**src/rtl/button_debouncer.sv**
```systemverilog
// Debouncer for a raw asynchronous input: synchronizer chain feeding a
// counter-qualified 4-state filter with registered level, edge pulses and busy flag.
//
//  state     | meaning
//  IDLE_LOW  | output low, synchronized input agrees
//  WAIT_HIGH | input high, counting toward a rising flip
//  IDLE_HIGH | output high, synchronized input agrees
//  WAIT_LOW  | input low, counting toward a falling flip
module button_debouncer #(
    parameter int unsigned SYNC_STAGES   = 2,
    parameter int unsigned STABLE_CYCLES = 16,
    parameter logic        INIT_LEVEL    = 1'b0
) (
    input  logic Clk_In,
    input  logic Reset_In,
    input  logic Button_In,
    output logic Level_Out,
    output logic Rise_Pulse_Out,
    output logic Fall_Pulse_Out,
    output logic Busy_Out
);

    if (SYNC_STAGES < 2 || STABLE_CYCLES < 2) begin : g_param_check
        $error("button_debouncer: SYNC_STAGES and STABLE_CYCLES must both be >= 2");
    end

    localparam int unsigned CW = (STABLE_CYCLES < 2) ? 1 : $clog2(STABLE_CYCLES);
    localparam logic [CW-1:0] CNT_LAST = CW'(STABLE_CYCLES - 1);

    localparam logic [1:0] IDLE_LOW  = 2'd0;
    localparam logic [1:0] WAIT_HIGH = 2'd1;
    localparam logic [1:0] IDLE_HIGH = 2'd2;
    localparam logic [1:0] WAIT_LOW  = 2'd3;
    localparam logic [1:0] RESET_STATE = INIT_LEVEL ? IDLE_HIGH : IDLE_LOW;

    logic [SYNC_STAGES-1:0] sync_q, sync_d;
    logic [1:0]             state_q, state_d;
    logic [CW-1:0]          cnt_q, cnt_d;
    logic                   level_q, level_d;
    logic                   rise_q, rise_d;
    logic                   fall_q, fall_d;
    logic                   busy_q, busy_d;
    logic                   s;

    assign sync_d = {sync_q[SYNC_STAGES-2:0], Button_In};
    assign s      = sync_q[SYNC_STAGES-1];

    always_comb begin
        state_d = state_q;
        cnt_d   = cnt_q;
        level_d = level_q;
        rise_d  = 1'b0;
        fall_d  = 1'b0;
        case (state_q)
            IDLE_LOW: begin
                if (s) begin
                    state_d = WAIT_HIGH;
                    cnt_d   = CW'(1);
                end else begin
                    cnt_d   = '0;
                end
            end
            WAIT_HIGH: begin
                if (!s) begin
                    state_d = IDLE_LOW;
                    cnt_d   = '0;
                end else if (cnt_q == CNT_LAST) begin
                    state_d = IDLE_HIGH;
                    level_d = 1'b1;
                    rise_d  = 1'b1;
                    cnt_d   = '0;
                end else begin
                    cnt_d   = cnt_q + CW'(1);
                end
            end
            IDLE_HIGH: begin
                if (!s) begin
                    state_d = WAIT_LOW;
                    cnt_d   = CW'(1);
                end else begin
                    cnt_d   = '0;
                end
            end
            WAIT_LOW: begin
                if (s) begin
                    state_d = IDLE_HIGH;
                    cnt_d   = '0;
                end else if (cnt_q == CNT_LAST) begin
                    state_d = IDLE_LOW;
                    level_d = 1'b0;
                    fall_d  = 1'b1;
                    cnt_d   = '0;
                end else begin
                    cnt_d   = cnt_q + CW'(1);
                end
            end
            default: begin
                state_d = RESET_STATE;
                cnt_d   = '0;
            end
        endcase
        // Busy tracks the state being entered so it lines up with the state register.
        busy_d = (state_d == WAIT_HIGH) || (state_d == WAIT_LOW);
    end

    always_ff @(posedge Clk_In or negedge Reset_In) begin
        if (!Reset_In) begin
            sync_q  <= {SYNC_STAGES{INIT_LEVEL}};
            state_q <= RESET_STATE;
            cnt_q   <= '0;
            level_q <= INIT_LEVEL;
            rise_q  <= 1'b0;
            fall_q  <= 1'b0;
            busy_q  <= 1'b0;
        end else begin
            sync_q  <= sync_d;
            state_q <= state_d;
            cnt_q   <= cnt_d;
            level_q <= level_d;
            rise_q  <= rise_d;
            fall_q  <= fall_d;
            busy_q  <= busy_d;
        end
    end

    assign Level_Out      = level_q;
    assign Rise_Pulse_Out = rise_q;
    assign Fall_Pulse_Out = fall_q;
    assign Busy_Out       = busy_q;

endmodule
```
**config.mk**
```make
export PLATFORM = ihp-sg13g2
export DESIGN_NAME = button_debouncer
export DESIGN_NICKNAME = d
export VERILOG_FILES = /design/src/rtl/button_debouncer.sv
export SDC_FILE = /design/constraint.sdc
export NUM_CORES = 1
export LEC_CHECK = 0
export ABC_AREA = 1
export BUFFER_PORTS_ARGS = -buffer_cell sg13g2_buf_2
export CAP_MARGIN = 20
export CORE_AREA = 25 25 88 91
export DETAILED_ROUTE_END_ITERATION = 16
export DIE_AREA = 0 0 113 116
export GPL_ROUTABILITY_DRIVEN = 0
export SLEW_MARGIN = 20
export SYNTH_ARGS = -nofsm -noshare
export SYNTH_HDL_FRONTEND = slang
export SYNTH_SLANG_ARGS = --single-unit
```
**constraint.sdc**
```tcl
create_clock -name Clk_In -period 0.8 [get_ports Clk_In]
set_input_delay 0.24 -clock Clk_In [delete_from_list [all_inputs] [get_ports Clk_In]]
set_output_delay 0.24 -clock Clk_In [all_outputs]
set_load 0.05 [all_outputs]
```
==> results of run 1 <==
-- placed cells by master (no fill, tap or decap) --
| master | netlist | routed |
|---|---|---|
| nor3_1 | 3 | 3 |
| buf_2 | 0 | 7 |
| dfrbpq_2 | 0 | 2 |
| inv_2 | 3 | 3 |
| inv_1 | 4 | 5 |
| nor2b_2 | 1 | 1 |
| nand2_1 | 5 | 5 |
| buf_1 | 0 | 1 |
| nor2_1 | 5 | 5 |
| buf_8 | 0 | 2 |
| a21oi_1 | 1 | 1 |
| xnor2_1 | 1 | 1 |
| nor2b_1 | 1 | 1 |
| nand2_2 | 4 | 4 |
| buf_4 | 0 | 1 |
| nor3_2 | 2 | 2 |
| dfrbpq_1 | 11 | 9 |
| nor4_2 | 1 | 1 |
-- flip-flops by register name, summed over array words and instances (netlist names) --
name / count
Busy_Out: 1
Fall_Pulse_Out: 1
Level_Out: 1
Rise_Pulse_Out: 1
cnt_q: 4
state_q: 1
sync_q: 2
-- kinds of logic after synthesis --
group,after synthesis
buffers and inverters,7
DFF,11
AOI/OAI and AO/OA,1
and+or+nand+nor,22
xor gates and xnor gates,1
-- final timing paths --
kind | cells past startpoint | from | slack [ps] | endpoint
worst max register to register | 5 | cnt_q[1]$_DFF_PN0_ | 70 | state_q[1]$_DFF_PN0_
max in group asynchronous | 2 | Reset_In | 380 | Fall_Pulse_Out$_DFF_PN0_
worst min register to register | 0 | sync_q[0]$_DFF_PN0_ | 200 | sync_q[1]$_DFF_PN0_
min in group asynchronous | 1 | Reset_In | 300 | Rise_Pulse_Out$_DFF_PN0_
worst max-delay path | 1 | Busy_Out$_DFF_PN0_ | 70 | Busy_Out
worst min-delay path | 1 | Button_In | 160 | sync_q[0]$_DFF_PN0_
-- power by group through the flow --
| stage | Sequential [W] | Combinational (W) | Clock, W |
|---|---|---|---|
| after global routing | 0.000755 | 0.0000441 | 0.000219 |
| after global placement | 0.000767 | 0.0000369 | 0 |
| after detailed placement | 0.000768 | 0.0000370 | 0 |
| after floorplan | 0.000770 | 0.0000129 | 0 |
| after CTS | 0.000755 | 0.0000369 | 0.000192 |
| final | 0.000757 | 0.0000397 | 0.000186 |
-- area by class of cell --
class | count | area (sq um)
clock inverters | 1 | 5.44
clock buffers | 3 | 27.2
inverters | 7 | 43.5
flip-flops and latches | 11 | 543
multi-input cells | 24 | 243
fillers | 285 | 3040
repair buffers | 8 | 105
-- per-stage QoR --
stage                     utilization [%]  cells
after floorplan                         -     42
after global placement               22.8     50
after detailed placement             22.8     50
after CTS                            23.6     54
after global routing                 24.1     54
final                                24.1     54
-- per-layer routing --
layer | GRT usage, % | wire length, microns | up-vias
Metal5 | 0 | 0 | -
Metal4 | 0 | 5 | 0
Metal3 | 2.80 | 593 | 2
Metal2 | 2.50 | 518 | 129
Metal1 | - | - | 163
-- timing repair --
action	CTS	global route
hold buffers	0	0
setup buffers	0	0
setup endpoints to repair	0	4
resized for setup	0	4
==> run_results.csv, run 1 <==
group,metric,value,unit
final_layout,nNetsFinal,58,
power,switching_share,13.8,%
drt,drt_first_pass_iters,2,
global_route,grt_start_max_net_pins,7,
timing,worstMarginPinSlew,181,ps
clock_tree,clock-sinks,11,
status,outcome,"finished, final reports clean",
placement,placed_area,913,sq um
critical_path,crit_slowest_cell,"dfrbpq_2",
power,intPower,0.000847,W
timing,rsz0062_at_grt,"false",
synthesis,yosysMostFrequentCell,"dfrbpq_1",
drt,ant_nets,0,
die,dieHeight,116,microns
run,max_cap_violations,0,
critical_path,path_cells,"buf_8",
timing,tns,0,ps
critical_path,critPathBufInv,1,
final_layout,final_area,967,sq um
critical_path,required,560,ps
clock_tree,clk_pin_slew,60,ps
synthesis,synth_top_area_share,65.3,%
synthesis,yosysWarningCount,1,
clock_tree,h-tree-depth,1,
final_layout,area.growth.synth_to_final,17.1,%
power,power_density,1020,nW/um^2
power,p_switching,0.000135,W
timing,max_freq,1360,MHz
global_route,grt_remaining_overflow,0,
critical_path,critical_path_class,"reg -> out",
timing,hold_slack,156,ps
timing,fin_crit_sh,91.8,%
timing,setup_ws,65.8,ps
power,leakagePower,193,nW
timing,drv_fanout,0,
final_layout,drive_above_1_share,42.6,%
synthesis,synth_comb_area_leader,"simple AND/OR/NAND/NOR gates",
synthesis,synth_area_leaders,"dfrbpq_1, nand2_2, nand2_1, nor2_1, nor3_2",
drt,avgRoutedWirePerCell,20.7,microns
die,core_area,4010,sq um
die,taps,0,
synthesis,synthXorXnorAreaFrac,1.76,%
die,dieWidth,113,microns
synthesis,netlist_instances,42,
drt,drc,0,
synthesis,syn_nets,45,
synthesis,netlist_area,826,sq um
critical_path,cp_top_family,"flip-flops",
placement,port_buffers,6,
critical_path,cp_max_fo,5,
clock_tree,clock_path_buffers,2,
die,initial_utilization,20.6,%
placement,dp_slack,67.8,ps
power,total_power,0.000983,W
drt,vias,294,
die,rows,17,
critical_path,cp-end-kind,"output port",
critical_path,slowest_delay,230,ps
synthesis,synthSimpleGateAreaFrac,26.6,%
synthesis,synthTopCellsByCount,"dfrbpq_1, nand2_1, nor2_1, inv_1, nand2_2",
timing,timing.final.max_slew_violations,0,
power,clkPwrFrac,18.9,%
synthesis,ys_types,13,
clock_tree,cts_buffers,3,
timing,slew_headroom,92.8,%
die,ios,7,
timing,layout_min_cycle_time,734,ps
power,pwr-share-comb,4.0,%
timing,finalSetupViolCount,0,
power,p_seq_share,77.1,%
critical_path,start_kind,"flop",
drt,routed_wl,1120,microns
clock_tree,clock_latency,160,ps
worst_hold_path,hold_class,"in -> reg",
timing,hold_viol_final,0,
synthesis,synth_compound_gate_area_share,1.10,%
power,ir_worst_vdd,4.31,mV
synthesis,synth_area_leader_cell,"dfrbpq_1",
global_route,grt_usage,1.34,%
global_route,grt_pass1_wl,1800,microns
critical_path,arrival,490,ps
synthesis,syn_area_per_cell,19.7,sq um
synthesis,ys_ff_latch,11,
synthesis,synthFlopType,"dfrbpq_1",
global_route,grt_pass1_vias,302,
global_route,antenna_found_initial,0,
drt,drt_iter0_markers,7,
synthesis,ys_seq_area_share,65.3,%
timing,clock_skew,2.88,ps
drt,post_drt_via_cell_ratio,5.44,
die,dieArea,13100,sq um
clock_tree,root_buffer,"buf_2",
final_layout,antenna_cells,0,
synthesis,synthMuxAreaShare,0,%
clock_tree,cts_tree,"done",
Power figures use the tool's default switching activity.
==> run 2: changes to the inputs <==
--- a/config.mk
+++ b/config.mk
@@ -6,11 +6,11 @@
 export NUM_CORES = 1
 export LEC_CHECK = 0
 export ABC_AREA = 1
-export BUFFER_PORTS_ARGS = -buffer_cell sg13g2_buf_2
 export CAP_MARGIN = 20
 export CORE_AREA = 25 25 88 91
 export DETAILED_ROUTE_END_ITERATION = 16
 export DIE_AREA = 0 0 113 116
+export DONT_BUFFER_PORTS = 1
 export GPL_ROUTABILITY_DRIVEN = 0
 export SLEW_MARGIN = 20
 export SYNTH_ARGS = -nofsm -noshare
==> run 2 against run 1 <==
Clock-buffer cell count unchanged. Worst setup slack worse by 8.9 ps. Power down 0.82%. Sequential cell count unchanged. First-iteration DRC count up 110%. Critical endpoint is now Level_Out$_DFFE_PN0P_. Largest cell class unchanged.
==> run_results.csv, run 2 (synthesized netlist as in run 1, its figures left out) <==
group,metric,value,unit
status,outcome,"finished, final reports clean",
timing,slew_headroom,90.3,%
global_route,grt_remaining_overflow,0,
clock_tree,h-tree-depth,1,
clock_tree,clock_path_buffers,2,
drt,vias,272,
timing,rsz0062_at_grt,"true",
final_layout,largest_reg_flops,4,
global_route,grt_start_max_net_pins,12,
clock_tree,clk_pin_slew,60,ps
final_layout,largest_register,"cnt_q",
power,leakagePower,195,nW
die,taps,0,
global_route,antenna_found_initial,0,
drt,drc,0,
timing,clock_skew,0.861,ps
timing,hold_viol_final,0,
timing,tns,0,ps
critical_path,arrival,790,ps
placement,placed_area,835,sq um
die,dieWidth,113,microns
drt,drt_first_pass_iters,2,
die,dieArea,13100,sq um
final_layout,antenna_cells,0,
final_layout,area.growth.synth_to_final,11.6,%
power,ir_worst_vdd,6.59,mV
die,rows,17,
clock_tree,cts_buffers,3,
critical_path,critical_path_class,"reg -> reg",
timing,worstMarginPinSlew,244,ps
drt,ant_nets,0,
die,ios,7,
clock_tree,cts_tree,"done",
die,core_area,4010,sq um
placement,hpwl,792,microns
global_route,grt_usage,1.41,%
placement,port_buffers,0,
global_route,grt_pass1_wl,1820,microns
critical_path,start_kind,"flop",
final_layout,post-route-util,23.0,%
critical_path,required,850,ps
timing,fin_crit_sh,92.9,%
timing,finalSetupViolCount,0,
clock_tree,clock_latency,160,ps
worst_hold_path,hold_class,"in -> reg",
clock_tree,clock-sinks,11,
final_layout,drive_above_1_share,39.2,%
power,power_density,1060,nW/um^2
critical_path,cp_max_fo,4,
die,initial_utilization,20.6,%
final_layout,nNetsFinal,55,
timing,max_freq,1350,MHz
final_layout,final_cell_mix,"dfrbpq_1, nand2_2, nor2_1, inv_1",
drt,drt_iter0_markers,15,
die,dieHeight,116,microns
timing,timing.final.max_slew_violations,0,
drt,post_drt_via_cell_ratio,5.33,
timing,layout_min_cycle_time,743,ps
drt,routed_wl,1110,microns
final_layout,final_area,922,sq um
drt,avgRoutedWirePerCell,21.8,microns
global_route,grt_pass1_vias,292,
run,max_cap_violations,0,
final_layout,top_regs,"cnt_q x4, sync_q x2",
timing,drv_fanout,0,
critical_path,cp-end-kind,"flop",
clock_tree,root_buffer,"buf_2",
final_layout,final_common_cell,"dfrbpq_1",
-- run 2: through the flow --
stage	setup slack, ps	hold WS (ps)	cells	total power (W)
after floorplan	86.6	184	42	0.000783
final	56.8	99.5	51	0.000975
after global routing	-14.2	76.0	51	0.00101
after detailed placement	77.5	191	43	0.000789
after CTS	7.57	92.9	47	0.000970
after global placement	97.5	189	43	0.000788
-- run 2: layout make-up --
cell class	instances	area, sq um
fill	287	3090
clock inverter	1	5.44
inverter	7	43.5
multi-input combinational	24	247
clock buffer	3	27.2
sequential	11	546
timing repair buffer	5	52.6
-- run 2: per-layer routing --
| metal | track usage (%) | vias up | wire [microns] |
|---|---|---|---|
| Metal1 | - | 162 | - |
| Metal2 | 2.50 | 110 | 495 |
| Metal3 | 3.05 | 0 | 617 |
| Metal4 | 0 | 0 | 0 |
| Metal5 | 0 | - | 0 |
-- run 2: where the power goes --
part	switching (W)	internal (W)	total [W]
Clock	0.000108	0.0000786	0.000187
Sequential	0.00000711	0.000751	0.000758
Combinational	0.0000152	0.0000141	0.0000293
Total	0.000130	0.000844	0.000975
-- run 2: path summary, 6_finish.rpt --
kind / start / endpoint / slack, ps / depth (start not counted)
setup / recovery: cnt_q[1]$_DFF_PN0_ / Level_Out$_DFFE_PN0P_ / 60 / 5
hold / removal: Button_In / sync_q[0]$_DFF_PN0_ / 100 / 0
setup reg to reg: cnt_q[1]$_DFF_PN0_ / Level_Out$_DFFE_PN0P_ / 60 / 5
hold reg to reg: sync_q[0]$_DFF_PN0_ / sync_q[1]$_DFF_PN0_ / 210 / 0
max in group asynchronous: Reset_In / cnt_q[2]$_DFF_PN0_ / 610 / 0
min in group asynchronous: Reset_In / Level_Out$_DFFE_PN0P_ / 170 / 0
-- run 2: critical path, stage by stage (launching register included) --
cell      delay (ps)
dfrbpq_2         210
nand2_2           80
nor3_2           160
nand2_1           80
nand2_1           40
nand2_1           60
-- run 2: repair_timing --
action                                  in CTS  in global routing
pin swaps                                    0                  3
hold buffers                                 0                  0
endpoints found under the setup margin       1                  6
setup buffers                                0                  4
gates resized for setup                      1                  6
==> run 3: changes to the inputs <==
--- a/config.mk
+++ b/config.mk
@@ -8,6 +8,7 @@
 export ABC_AREA = 1
 export CAP_MARGIN = 20
 export CORE_AREA = 25 25 88 91
+export CTS_BUF_LIST = sg13g2_buf_8 sg13g2_buf_16
 export DETAILED_ROUTE_END_ITERATION = 16
 export DIE_AREA = 0 0 113 116
 export DONT_BUFFER_PORTS = 1
==> run 3 against run 2 <==
First-iteration DRC count grew 13%. Final cell count is 2.0% lower. Non-clock buffer count down 1. Power up 23%. Critical path depth is the same. Sequential power is 0.8% higher. Clock power grew 120%. Die area stayed put. Critical path type unchanged. Largest power group unchanged.
==> run_results.csv, run 3 (synthesized netlist as in run 1, its figures left out) <==
group,metric,value,unit
critical_path,cp_max_fo,4,
power,pwr-share-comb,2.0,%
clock_tree,holdBufCountCts,0,
clock_tree,cts_buffers,3,
placement,port_buffers,0,
die,dieHeight,116,microns
timing,hold_viol_final,0,
drt,vias,263,
power,leakagePower,195,nW
placement,dp_slack,77.5,ps
die,dieArea,13100,sq um
drt,drc,0,
drt,drt_first_pass_iters,4,
status,outcome,"finished, final reports clean",
drt,post_drt_via_cell_ratio,5.26,
die,taps,0,
global_route,grt_usage,1.43,%
power,clkPwrFrac,34.4,%
timing,slew_headroom,90.3,%
final_layout,antenna_cells,0,
power,ir_worst_vdd,6.75,mV
die,ios,7,
critical_path,reg2reg_setup_slack,70,ps
worst_hold_path,hold_class,"in -> reg",
timing,finalSetupViolCount,0,
drt,ant_nets,0,
final_layout,largest_register,"cnt_q",
global_route,grt_remaining_overflow,0,
placement,placed_area,835,sq um
critical_path,r2r_cells,5,
placement,dp.cells,43,
final_layout,drive_above_1_share,36.0,%
final_layout,final_cells,50,
die,dieWidth,113,microns
final_layout,top_regs,"cnt_q x4, sync_q x2",
timing,layout_min_cycle_time,730,ps
global_route,grt_pass1_vias,292,
clock_tree,cts_tree,"done",
worst_hold_path,hp-start,"Button_In",
power,intPower,0.00105,W
global_route,grt_start_max_net_pins,12,
timing,hold_slack,142,ps
placement,hpwl,792,microns
timing,tns,0,ps
critical_path,start_kind,"flop",
global_route,antenna_found_initial,0,
worst_hold_path,hold_end,"sync_q[0]$_DFF_PN0_",
power,power_density,1280,nW/um^2
power,p_switching,0.000155,W
final_layout,final_area,938,sq um
power,p_seq_share,63.6,%
final_layout,area.growth.synth_to_final,13.6,%
run,max_cap_violations,0,
worst_hold_path,min_delay_path_depth,0,
power,switching_share,12.9,%
final_layout,largest_reg_flops,4,
clock_tree,h-tree-depth,1,
timing,rsz0062_at_grt,"false",
critical_path,critical_path_class,"reg -> reg",
drt,avgRoutedWirePerCell,22.5,microns
die,core_area,4010,sq um
clock_tree,clk_pin_slew,30,ps
final_layout,final_cell_mix,"dfrbpq_1, nor2_1, inv_1, nand2_1, nand2_2",
clock_tree,clock_path_buffers,2,
drt,routed_wl,1130,microns
timing,max_freq,1370,MHz
global_route,grt_pass1_wl,1810,microns
timing,fin_crit_sh,91.2,%
timing,drv_fanout,0,
final_layout,nFillCells,284,
clock_tree,root_buffer,"buf_8",
clock_tree,clock_latency,120,ps
timing,timing.final.max_slew_violations,0,
timing,clock_skew,0.451,ps
timing,worstMarginPinSlew,244,ps
die,initial_utilization,20.6,%
final_layout,nNetsFinal,54,
die,rows,17,
critical_path,r2r-end,"Level_Out$_DFFE_PN0P_",
timing,setup_ws,70.1,ps
critical_path,reg2reg_from,"cnt_q[0]$_DFF_PN0_",
critical_path,arrival,730,ps
critical_path,cp-end-kind,"flop",
final_layout,final_common_cell,"dfrbpq_1",
clock_tree,clock-sinks,11,
critical_path,required,800,ps
drt,drt_iter0_markers,17,
-- run 3: cell types whose count changed in the layout (fill, tap and decap cells not counted), sizes merged --
cell / before / now
buf: 8 / 7
-- run 3: power groups by stage --
stage	Combinational, W	Sequential, W	Clock, W
after floorplan	0.0000129	0.000770	0
after global placement	0.0000206	0.000768	0
after detailed placement	0.0000208	0.000768	0
after CTS	0.0000217	0.000762	0.000421
after global routing	0.0000262	0.000765	0.000449
final	0.0000236	0.000764	0.000414
-- run 3: cell type report --
cell class                      instances  area [sq um]  area share (%)
Sequential cell                        11           544            58.0
Multi-Input combinational cell         24           243            25.9
Clock buffer                            3          70.8            7.54
Inverter                                7          43.5            4.64
Timing Repair Buffer                    4          30.8            3.29
Clock inverter                          1          5.44           0.580
-- run 3: what timing repair did --
item / CTS / global route
pin swaps: 0 / 4
setup buffers: 0 / 3
endpoints found under the setup margin: 1 / 2
gates resized for setup: 1 / 2
-- run 3: worst max path at each step --
stage,from,end,cells after the start
after detailed placement,cnt_q[0]$_DFF_PN0_,state_q[1]$_DFF_PN0_,5
after global placement,cnt_q[0]$_DFF_PN0_,state_q[1]$_DFF_PN0_,5
after global routing,cnt_q[0]$_DFF_PN0_,Level_Out$_DFFE_PN0P_,5
final,cnt_q[0]$_DFF_PN0_,Level_Out$_DFFE_PN0P_,5
after floorplan,Busy_Out$_DFF_PN0_,Level_Out$_DFFE_PN0P_,4
after CTS,Busy_Out$_DFF_PN0_,Busy_Out,1
-- run 3: metal layers --
metal   track usage [%]  part of all wire (%)  wire, microns
Metal5                0                     0              0
Metal3             2.97                    55            622
Metal4                0                     0              0
Metal2             2.71                    45            504
-- run 3: critical path: stages (launching register included) --
cell	delay [ps]
dfrbpq_2	200
nand2_2	90
nor3_2	150
nand2_1	80
nand2_1	40
nand2_1	60
-- run 3: stage by stage --
stage	util (%)	total power (W)
4_1_cts	22.8	0.00120
2_1_floorplan	-	0.000783
3_3_place_gp	20.8	0.000788
3_5_place_dp	20.8	0.000789
6_report	23.4	0.00120
5_1_grt	23.4	0.00124
